### src/rtl/corePckg.sv
// Shared types for the memory-access stage: FSM states, load/store funct3 codes, pipeline payloads.
// Latency: n/a (types and constants only).
// Backpressure: n/a.
package corePckg;

    typedef enum logic [1:0] {
        eIdle   = 2'd0,
        eAccess = 2'd1,
        eWb     = 2'd2
    } tMemState;

    localparam logic [2:0] cLoadB  = 3'b000;
    localparam logic [2:0] cLoadH  = 3'b001;
    localparam logic [2:0] cLoadW  = 3'b010;
    localparam logic [2:0] cLoadBU = 3'b100;
    localparam logic [2:0] cLoadHU = 3'b101;

    typedef struct packed {
        logic        read;
        logic        write;
        logic [2:0]  opType;
        logic [31:0] addr;
        logic [31:0] wdata;
        logic [4:0]  rdAddr;
    } tMemOp;

    typedef struct packed {
        logic        dv;
        logic [4:0]  addr;
        logic [31:0] data;
    } tRegOp;

    typedef struct packed {
        logic        dv;
        logic        taken;
        logic [31:0] target;
    } tBranchOp;

    typedef struct packed {
        tMemOp    memOp;
        tRegOp    regOp;
        tBranchOp brchOp;
    } tAluOut;

endpackage

### src/rtl/mem_lane_align.sv
// Byte-lane steering: store byte enables / lane replication and load extract with sign/zero extension.
// Latency: purely combinational.
// Backpressure: none; misalign flags a half/word access whose low address bits do not fit the size.
module mem_lane_align
    import corePckg::*;
(
    input  logic [2:0]  op_type,
    input  logic [1:0]  addr_lo,
    input  logic [31:0] st_dat,
    input  logic [31:0] ld_word,
    output logic [3:0]  be,
    output logic [31:0] st_lanes,
    output logic [31:0] ld_dat,
    output logic        misalign
);

    logic [1:0]  off;
    logic [31:0] shifted;

    // Offset is aligned down to the access size so an unchecked misaligned access still hits whole lanes.
    always_comb begin
        off      = addr_lo;
        misalign = 1'b0;
        be       = 4'b1111;
        st_lanes = st_dat;
        case (op_type[1:0])
            2'b00: begin
                be       = 4'b0001 << addr_lo;
                st_lanes = {4{st_dat[7:0]}};
            end
            2'b01: begin
                off      = {addr_lo[1], 1'b0};
                misalign = addr_lo[0];
                be       = addr_lo[1] ? 4'b1100 : 4'b0011;
                st_lanes = {2{st_dat[15:0]}};
            end
            default: begin
                off      = 2'b00;
                misalign = |addr_lo;
            end
        endcase
    end

    assign shifted = ld_word >> {off, 3'b000};

    always_comb begin
        case (op_type)
            cLoadB:  ld_dat = {{24{shifted[7]}}, shifted[7:0]};
            cLoadBU: ld_dat = {24'd0, shifted[7:0]};
            cLoadH:  ld_dat = {{16{shifted[15]}}, shifted[15:0]};
            cLoadHU: ld_dat = {16'd0, shifted[15:0]};
            cLoadW:  ld_dat = shifted;
            default: ld_dat = shifted;
        endcase
    end

endmodule

### src/rtl/mem_access.sv
// Memory-access stage: issues loads/stores, writes back loads, passes register-only ops through (MEM_MISALIGN_CHK_EN enables misalign rejection).
// Latency: register-only op 1 cycle; load writeback 1 cycle after iMemAck; access aborts after cMemTimeout cycles without ack.
// Backpressure: oStall is high for the whole access/writeback; upstream holds iAluOut/iAluDv meanwhile.
module mem_access
    import corePckg::*;
#(
    parameter int cMemTimeout = 64
) (
    input  logic        iClk,
    input  logic        iRstN,
    input  tAluOut      iAluOut,
    input  logic        iAluDv,
    output logic        oStall,
    output logic        oMemReq,
    output logic        oMemWe,
    output logic [31:0] oMemAddr,
    output logic [31:0] oMemWData,
    output logic [3:0]  oMemBe,
    input  logic        iMemAck,
    input  logic [31:0] iMemRData,
    output tRegOp       oRegOp,
    output tBranchOp    oBrchOp,
    output logic        oMemErr,
    output logic        oMisalign
);

`ifdef MEM_MISALIGN_CHK_EN
    localparam logic cChkEn = 1'b1;
`else
    localparam logic cChkEn = 1'b0;
`endif

    localparam logic [7:0] cTmoLast = 8'(cMemTimeout - 1);

    tMemState    state_q, state_d;
    logic [7:0]  cnt_q, cnt_d;
    logic [2:0]  op_type_q, op_type_d;
    logic [1:0]  addr_lo_q, addr_lo_d;
    logic [4:0]  rd_q, rd_d;
    logic        mem_req_q, mem_req_d;
    logic        mem_we_q, mem_we_d;
    logic [31:0] mem_addr_q, mem_addr_d;
    logic [31:0] mem_wdat_q, mem_wdat_d;
    logic [3:0]  mem_be_q, mem_be_d;
    tRegOp       reg_op_q, reg_op_d;
    tBranchOp    brch_op_q, brch_op_d;
    logic        mem_err_q, mem_err_d;
    logic        misalign_q, misalign_d;

    logic        is_mem;
    logic [2:0]  la_op_type;
    logic [1:0]  la_addr_lo;
    logic [3:0]  la_be;
    logic [31:0] la_st_lanes;
    logic [31:0] la_ld_dat;
    logic        la_misalign;

    assign is_mem = iAluOut.memOp.read ^ iAluOut.memOp.write;

    // In eIdle the aligner sees the incoming op (store lanes); afterwards the captured op (load extract).
    assign la_op_type = (state_q == eIdle) ? iAluOut.memOp.opType    : op_type_q;
    assign la_addr_lo = (state_q == eIdle) ? iAluOut.memOp.addr[1:0] : addr_lo_q;

    mem_lane_align u_lane_align (
        .op_type  (la_op_type),
        .addr_lo  (la_addr_lo),
        .st_dat   (iAluOut.memOp.wdata),
        .ld_word  (iMemRData),
        .be       (la_be),
        .st_lanes (la_st_lanes),
        .ld_dat   (la_ld_dat),
        .misalign (la_misalign)
    );

    always_comb begin
        state_d    = state_q;
        cnt_d      = cnt_q;
        op_type_d  = op_type_q;
        addr_lo_d  = addr_lo_q;
        rd_d       = rd_q;
        mem_req_d  = mem_req_q;
        mem_we_d   = mem_we_q;
        mem_addr_d = mem_addr_q;
        mem_wdat_d = mem_wdat_q;
        mem_be_d   = mem_be_q;
        reg_op_d   = '0;
        brch_op_d  = brch_op_q;
        mem_err_d  = 1'b0;
        misalign_d = 1'b0;

        case (state_q)
            eIdle: begin
                if (iAluDv) begin
                    brch_op_d = iAluOut.brchOp;
                    if (is_mem && cChkEn && la_misalign) begin
                        misalign_d = 1'b1;
                    end else if (is_mem) begin
                        state_d    = eAccess;
                        cnt_d      = 8'd0;
                        op_type_d  = iAluOut.memOp.opType;
                        addr_lo_d  = iAluOut.memOp.addr[1:0];
                        rd_d       = iAluOut.memOp.rdAddr;
                        mem_req_d  = 1'b1;
                        mem_we_d   = iAluOut.memOp.write;
                        mem_addr_d = {iAluOut.memOp.addr[31:2], 2'b00};
                        mem_wdat_d = la_st_lanes;
                        mem_be_d   = la_be;
                    end else begin
                        reg_op_d = iAluOut.regOp;
                    end
                end
            end
            eAccess: begin
                if (iMemAck) begin
                    mem_req_d = 1'b0;
                    mem_we_d  = 1'b0;
                    if (mem_we_q) begin
                        state_d = eIdle;
                    end else begin
                        state_d = eWb;
                        // rd 0 is hardwired zero in the register file: never write it.
                        if (rd_q != 5'd0) begin
                            reg_op_d.dv   = 1'b1;
                            reg_op_d.addr = rd_q;
                            reg_op_d.data = la_ld_dat;
                        end
                    end
                end else if (cnt_q == cTmoLast) begin
                    mem_err_d = 1'b1;
                    mem_req_d = 1'b0;
                    mem_we_d  = 1'b0;
                    state_d   = eIdle;
                end else begin
                    cnt_d = cnt_q + 8'd1;
                end
            end
            eWb: begin
                state_d = eIdle;
            end
            default: begin
                state_d = eIdle;
            end
        endcase
    end

    always_ff @(posedge iClk or negedge iRstN) begin
        if (!iRstN) begin
            state_q    <= eIdle;
            cnt_q      <= '0;
            op_type_q  <= '0;
            addr_lo_q  <= '0;
            rd_q       <= '0;
            mem_req_q  <= 1'b0;
            mem_we_q   <= 1'b0;
            mem_addr_q <= '0;
            mem_wdat_q <= '0;
            mem_be_q   <= '0;
            reg_op_q   <= '0;
            brch_op_q  <= '0;
            mem_err_q  <= 1'b0;
            misalign_q <= 1'b0;
        end else begin
            state_q    <= state_d;
            cnt_q      <= cnt_d;
            op_type_q  <= op_type_d;
            addr_lo_q  <= addr_lo_d;
            rd_q       <= rd_d;
            mem_req_q  <= mem_req_d;
            mem_we_q   <= mem_we_d;
            mem_addr_q <= mem_addr_d;
            mem_wdat_q <= mem_wdat_d;
            mem_be_q   <= mem_be_d;
            reg_op_q   <= reg_op_d;
            brch_op_q  <= brch_op_d;
            mem_err_q  <= mem_err_d;
            misalign_q <= misalign_d;
        end
    end

    assign oStall    = (state_q != eIdle);
    assign oMemReq   = mem_req_q;
    assign oMemWe    = mem_we_q;
    assign oMemAddr  = mem_addr_q;
    assign oMemWData = mem_wdat_q;
    assign oMemBe    = mem_be_q;
    assign oRegOp    = reg_op_q;
    assign oBrchOp   = brch_op_q;
    assign oMemErr   = mem_err_q;
    assign oMisalign = misalign_q;

endmodule

### config.mk
export PLATFORM = ihp-sg13g2
export DESIGN_NAME = mem_access
export DESIGN_NICKNAME = d
export VERILOG_FILES = /design/src/rtl/corePckg.sv /design/src/rtl/mem_lane_align.sv /design/src/rtl/mem_access.sv
export SDC_FILE = /design/constraint.sdc
export NUM_CORES = 1
export LEC_CHECK = 0
export ABC_AREA = 1
export BUFFER_PORTS_ARGS = -buffer_cell sg13g2_buf_2
export CORE_AREA = 18 18 185 188
export DETAILED_ROUTE_END_ITERATION = 8
export DIE_AREA = 0 0 203 206
export HOLD_SLACK_MARGIN = 0.12
export MAX_ROUTING_LAYER = Metal4
export PLACE_DENSITY = 0.77
export SYNTH_ARGS = -nofsm -noshare
export SYNTH_HDL_FRONTEND = slang
export SYNTH_SLANG_ARGS = --single-unit
### constraint.sdc
create_clock -name iClk -period 1.7 [get_ports iClk]
set_clock_uncertainty 0.05 [all_clocks]
set_input_delay 0.17 -clock iClk [delete_from_list [all_inputs] [get_ports iClk]]
set_output_delay 0.17 -clock iClk [all_outputs]
set_load 0.01 [all_outputs]
==> results.md, run 1 <==
- CTS tree: done
- Final Hold Vio Count: 0
- Worst hold start: iMemRData[31]
- Sequential fraction of the synthesis area: 0.576
- Clock-pin slew on the worst setup and hold paths: 30 ps
- Clk root buf: buf_8
- Req. time, crit path: 1890 ps
- Placed Cells incl. Taps: 1,136
- Slew HR: 0.894
- Antenna-violating nets left: 0
- CORE AREA: 27,700 sq um
- Worst Path Buf+Inv: 4
- Global Route Usage Sum: 0.190
- Syn_area_per_cell: 18.2 sq um
- WL/cell: 31.6 um
- Syn Std Cell Area: 13,700 sq um
- Post-DP HPWL: 28.3 mm
- Crit path kind: reg2reg
- Maximum clock frequency: 613 MHz
- Final Critical Period: 1630 ps
- Gpl congestion: 0.771
- Hold EP: oRegOp[7]
- Gr ovfl total: 0
- Power share of the combinational group: 0.243
- Final worst path period share: 0.959
- Unique masters post-synth: 32
- Failing checks: fanout limit
- Worst-skew pair later-pin latency: 370 ps
- DRT Pass-1 Iters: 4
- Placed Area: 16,800 sq um
- Slew Limit Fails: 0
- Clk sink count: 161
- Initial core utilization: 0.494
- Reg power frac: 0.482
- Sw frac: 0.241
- Max IR drop VDD: 13.8 mV
- Final setup vio count: 0
- N_taps: 0
- CP max FO: 8
- Max-fanout violation count: 1
- First-pass GRT wire length: 64.1 mm
- Num CTS Buffers: 49
- Setup TNS: 0 ps
- R2R depth: 14
- Post-route design area: 21,400 sq um
- Clk pwr share: 0.276
- Vias: 7,942
- Startpoint type of the worst setup path: register
- Psw: 3.54 mW
- Initial antenna violation count: 0
- MaxCap Viol Count: 0
- Most common cell after layout, fill and taps aside: buf_2
- Worst hold path class: in2reg
- Crit path arrival time: 1820 ps
- Layout net count: 1,560
- Status: finished with violations
- I/O Pins: 327
- Die Area: 41,800 sq um
- Area grow syn2layout: 56.2%
- Overall power consumption: 14.7 mW
- Total wire length: 43.5 mm
- Worst R2R Setup Slack: 70 ps
- Instance count of the mapped netlist: 754
- Fraction of layout cells with a size suffix above 1: 0.324
- Synth warn: 1
- Chain of cells forming the critical path: nor2_2, buf_1, nand2_2, o21ai_1, buf_2, nand2_2, nand2_1, nand3_1, nand3_1, buf_4, buf_2, nand3_1, nand2_1, nand2_1
- Setup crit end kind: register
- Via/cell ratio: 5.77
- Most frequent cells in the layout: buf_2 (348), dlygate4sd3_1 (176), dfrbpq_1 (161)
- Power Density: 687 nW/um^2
- Antenna cells: 0
- WHS Path Cells: 5
- Crit Reg-Reg Startpoint: state_q[0]
- Largest net degree at the start of global routing: 17
- Vias in the first global route: 8,359
- Crit-path slowest cell: dfrbpq_1
- Layout Cells excl Fill: 1,377
- Worst reg2reg endpoint: oRegOp[20]
- Chip Height: 206 um
- Tightest Pin Transition: 266 ps
- Clock Tree Buf Depth: 3
- CP max stage delay: 200 ps
- Port bufs: 323
- Delay-heaviest family, CP: simple AND/OR/NAND/NOR gates
- Residual DRC count: 0
- CTS H-tree depth: 5
- Die X: 203 um
- Initial DRC count: 562
- Flops & latches, synth: 161
- Internal Power: 11.2 mW
- Static leakage: 635 nW
- Rows: 44
==> layer usage <==
layer / global-route usage / vias up / wire length, um
Metal2: 0.327 / 3785 / 21400
Metal5: - / - / 0
Metal1: - / 3843 / -
Metal4: 0.0118 / 0 / 2170
Metal3: 0.221 / 314 / 19900
==> metrics by stage <==
step                      setup WS, ps  utilization  hold WS [ps]
after detailed placement         -3.65        0.608           241
after CTS                        0.167        0.767           121
final                             70.0        0.772           126
after global routing             -41.6        0.772           127
after global placement            69.8        0.608           229
after floorplan                    285            -           217
==> synth_stat cells <==
master	count	share of area
a21o_1	3	0.0028
a21oi_1	38	0.025
a221oi_1	3	0.0032
a22oi_1	23	0.018
and2_1	1	0.00066
buf_1	21	0.011
buf_16	3	0.0099
buf_2	9	0.0060
buf_4	7	0.0074
buf_8	6	0.010
dfrbpq_1	161	0.58
inv_1	77	0.031
inv_2	1	0.00053
inv_4	3	0.0024
inv_8	1	0.0013
mux2_1	70	0.093
nand2_1	138	0.073
nand2_2	27	0.021
nand2b_1	9	0.0060
nand2b_2	1	0.0011
nand3_1	40	0.026
nand3b_1	1	0.00093
nand4_1	1	0.00079
nor2_1	26	0.014
nor2_2	6	0.0048
nor2b_1	7	0.0046
nor2b_2	2	0.0019
nor3_1	10	0.0066
nor3_2	1	0.0012
o21ai_1	55	0.036
tielo	1	0.00053
xnor2_1	2	0.0021
==> registers in the layout, indices dropped and copies added (netlist names) <==
| signal | count |
|---|---|
| oMemAddr | 30 |
| oMemReq | 1 |
| oMemErr | 1 |
| oRegOp | 38 |
| oMemWData | 32 |
| cnt_q | 8 |
| addr_lo_q | 2 |
| op_type_q | 3 |
| oBrchOp | 34 |
| oMemBe | 4 |
| state_q | 2 |
| rd_q | 5 |
| oMemWe | 1 |
==> worst register-to-register path, stage delays in order, from the launching register on <==
cell	delay, ps
dfrbpq_1	200
nor2_2	130
buf_1	110
nand2_2	40
o21ai_1	70
buf_2	130
nand2_2	90
nand2_1	50
nand3_1	100
nand3_1	70
buf_4	110
buf_2	120
nand3_1	120
nand2_1	60
nand2_1	60
==> how the worst max path moves through the flow <==
stage / from / depth (start not counted) / end
4_1_cts: state_q[0] / 13 / oRegOp[2]
3_3_place_gp: state_q[0] / 13 / oRegOp[23]
6_report: state_q[0] / 14 / oRegOp[20]
5_1_grt: state_q[0] / 14 / oRegOp[27]
2_1_floorplan: state_q[1] / 15 / oRegOp[28]
3_5_place_dp: state_q[0] / 13 / oRegOp[26]
==> layout make-up <==
class / instances / area (sq um)
inverter: 82 / 477
clock inverter: 1 / 5.44
sequential: 161 / 7890
clock buffer: 49 / 1500
tie: 3 / 21.8
multi-input combinational: 464 / 4720
fill: 1009 / 6310
timing repair buffer: 617 / 6780
==> kinds of logic (layout without fill, tap and decap cells) <==
logic type      Yosys count  in the layout  synth area share
buf+inv                 128            749            0.0796
compound gates          122            122            0.0858
other cells               1              3          0.000530
mux                      70             70            0.0927
simple gates            270            270             0.163
flops                   161            161             0.576
xor+xnor                  2              2           0.00212
==> timing repair <==
item | CTS | global route
cloned | 0 | 0
hold buffers | 176 | 0
setup endpoints to repair | 2 | 40
endpoints found under the hold margin | 149 | 0
pin swaps | 0 | 6
setup buffers | 0 | 16
resized for setup | 1 | 14
==> power groups by stage <==
stage,Sequential [mW],Clock (mW),Combinational (mW)
finish,7.08,4.05,3.57
detailed placement,7.04,0,3.10
floorplan,7.21,0,1.47
global placement,7.00,0,3.05
global route,7.15,4.25,3.83
CTS,7.02,4.04,3.38
Note: power is estimated with default switching activity, not from simulation.
==> run 2: changes to the inputs <==
Settings changed: CORE_AREA 18 18 185 188 to 17 17 184 187, DIE_AREA 0 0 203 206 to 0 0 201 204.
==> run 2 against run 1 <==
The run still ends with fanout limit unresolved. Global-route usage grew 0.070 points. First-iteration DRC count grew 2.3%. Maximum frequency shrank 0.75%. Power is essentially flat. Combinational power shrank 1%. Via count grew 0.89%. Design area is essentially flat. Final cell count shrank 0.22%. Critical endpoint is now oRegOp[1]. Largest power group unchanged. Highest routed layer unchanged.
==> results.md, run 2 (synthesis results as in run 1) <==
- Status: finished with violations
- Failing checks: fanout limit
- CORE AREA: 27,700 sq um (unchanged)
- Worst hold path class: in2reg
- CTS H-tree depth: 5 (unchanged)
- Slew HR: 0.890 (-0.00398)
- Hold EP: oRegOp[7]
- Area grow syn2layout: 56.0% (about the same)
- Vias in the first global route: 8,338 (-0.25%)
- Die X: 201 um (-0.99%)
- Clk root buf: buf_8
- Crit path kind: reg2reg
- Post-DP HPWL: 27.4 mm (-3.1%)
- Residual DRC count: 0 (unchanged)
- Rows: 44 (unchanged)
- Power Density: 688 nW/um^2 (+0.14%)
- First-pass GRT wire length: 63.8 mm (-0.45%)
- DR WL Metal3: 19.4 mm (-2.3%)
- Final worst path period share: 0.966 (+0.00721)
- Fraction of layout cells with a size suffix above 1: 0.322 (-0.00220)
- Req. time, crit path: 1880 ps (about the same)
- Worst hold start: iMemRData[15]
- CTS tree: done
- Power share of the combinational group: 0.240 (-0.003)
- Post-route setup slack: 57.7 ps (-12.3 ps)
- Antenna cells: 0 (unchanged)
- Clock Tree Buf Depth: 3 (unchanged)
- Max IR drop VDD: 8.36 mV (-39%)
- Global Route Usage Sum: 0.191 (+0.000696)
- Sw frac: 0.242 (+0.00136)
- Clk sink count: 161 (unchanged)
- Initial antenna violation count: 0 (unchanged)
- WL/cell: 31.9 um (+1.1%)
- Layout net count: 1,557 (-0.19%)
- Vias: 8,013 (+0.89%)
- Die Area: 41,000 sq um (-1.9%)
- Core Util, Final: 0.771 (about the same)
- Num CTS Buffers: 49 (unchanged)
- Gpl congestion: 0.719 (-6.7%)
- I/O Pins: 327 (unchanged)
- R2R depth: 12 (-2)
- Reg power frac: 0.482 (about the same)
- Dpl ws: -52.5 ps (-48.9 ps)
- Static leakage: 636 nW (about the same)
- MaxCap Viol Count: 0 (unchanged)
- CP max FO: 7 (-1)
- Setup crit end kind: register
- Slew Limit Fails: 0 (unchanged)
- WL Metal4: 2.68 mm (+23%)
- Via/cell ratio: 5.83 (+1.1%)
- Internal Power: 11.1 mW (-0.13%)
- DRT Pass-1 Iters: 5 (+1)
- Initial DRC count: 575 (+2.3%)
- Chip Height: 204 um (-0.97%)
- Port bufs: 323 (unchanged)
- Crit Reg-Reg Startpoint: state_q[1]
- Most common cell after layout, fill and taps aside: buf_2
- Max-fanout violation count: 1 (unchanged)
- Antenna-violating nets left: 0 (unchanged)
- Clock-pin slew on the worst setup and hold paths: 30 ps (about the same)
- Gr ovfl total: 0 (unchanged)
- Final Critical Period: 1640 ps (+12.3 ps)
- Worst reg2reg endpoint: oRegOp[1]
- Initial core utilization: 0.494 (unchanged)
- N_taps: 0 (unchanged)
- Worst R2R Setup Slack: 60 ps (about the same)
- Number of flip-flops in the largest register: 38 (unchanged)
- Clk pwr share: 0.278 (+0.002)
- Most frequent cells in the layout: buf_2 (343), dlygate4sd3_1 (179), dfrbpq_1 (160)
- Startpoint type of the worst setup path: register
- Worst-skew pair later-pin latency: 370 ps (about the same)
- WHS Path Cells: 5 (unchanged)
- Total wire length: 43.9 mm (+0.85%)
- Final setup vio count: 0 (unchanged)
- Psw: 3.56 mW (+0.62%)
- Final Hold Vio Count: 0 (unchanged)
- Crit path arrival time: 1820 ps (about the same)
- Metal2 wire length: 21.7 mm (+1.5%)
- Largest net degree at the start of global routing: 17 (unchanged)
- Tightest Pin Transition: 276 ps (+9.98 ps)
- Maximum clock frequency: 609 MHz (-0.75%)
run 2: changes by cell type in the layout (fill, tap and decap cells not counted):
cell           change
dlygate4sd3_1      +3
nand2_1            +1
nor2_1             -1
dfrbpq_2           +1
buf_1              -1
buf_2              -5
nor2_2             +1
dfrbpq_1           -1
buf_8              -2
buf_4              +2
nand2_2            -1
run 2: worst max path at each step:
| stage | slack (ps) | to | from |
|---|---|---|---|
| floorplan | 290 | oRegOp[28] | state_q[1] |
| global placement | 50 | oRegOp[27] | state_q[1] |
| detailed placement | -50 | oRegOp[25] | state_q[1] |
| CTS | 3 | oRegOp[29] | state_q[1] |
| global route | -50 | oRegOp[25] | state_q[1] |
| finish | 60 | oRegOp[1] | state_q[1] |
run 2: critical path: stages (launching register included):
cell	delay (ps)
dfrbpq_2	210
nor2_2	90
buf_1	100
nor2b_2	40
nor2_2	90
nor2_2	80
nand2_2	80
buf_1	160
buf_1	190
a21oi_1	130
o21ai_1	80
nand3_1	130
o21ai_1	80
run 2: cell type report:
type | count | area, sq um
flip-flops and latches | 161 | 7890
repair buffers | 614 | 6760
fillers | 996 | 6330
multi-input cells | 464 | 4720
clock buffers | 49 | 1500
inverters | 82 | 477
tie cells | 3 | 21.8
clock inverters | 1 | 5.44
run 2: metrics by stage:
step	instance area [sq um]	std cells	hold slack, ps	TNS [ps]	power [mW]
after floorplan	13700	756	217	0	8.67
after global placement	16800	1137	230	0	10.0
after detailed placement	16800	1137	240	-96.9	10.1
after CTS	21300	1368	129	0	14.4
after global routing	21400	1374	145	-209	15.2
final	21400	1374	136	0	14.7
run 2: metal layers:
metal | vias to the layer above | GRT usage | part of all wire
Metal5 | - | - | 0
Metal1 | 3837 | - | -
Metal4 | 0 | 0.0152 | 0.061
Metal3 | 348 | 0.216 | 0.44
Metal2 | 3828 | 0.335 | 0.50
run 2: power groups by stage:
stage,Sequential [mW],Clock (mW),Combinational (mW)
finish,7.09,4.09,3.53
detailed placement,7.04,0,3.06
global placement,7.01,0,3.02
floorplan,7.21,0,1.47
global route,7.16,4.28,3.80
CTS,7.02,4.05,3.35
run 2: timing repair:
item                                    in CTS  in global routing
hold endpoints to repair                   152                  0
resized for setup                            1                 10
pin swaps                                    2                  6
setup buffers                                2                  6
endpoints found under the setup margin       8                 29
hold buffers                               179                  0
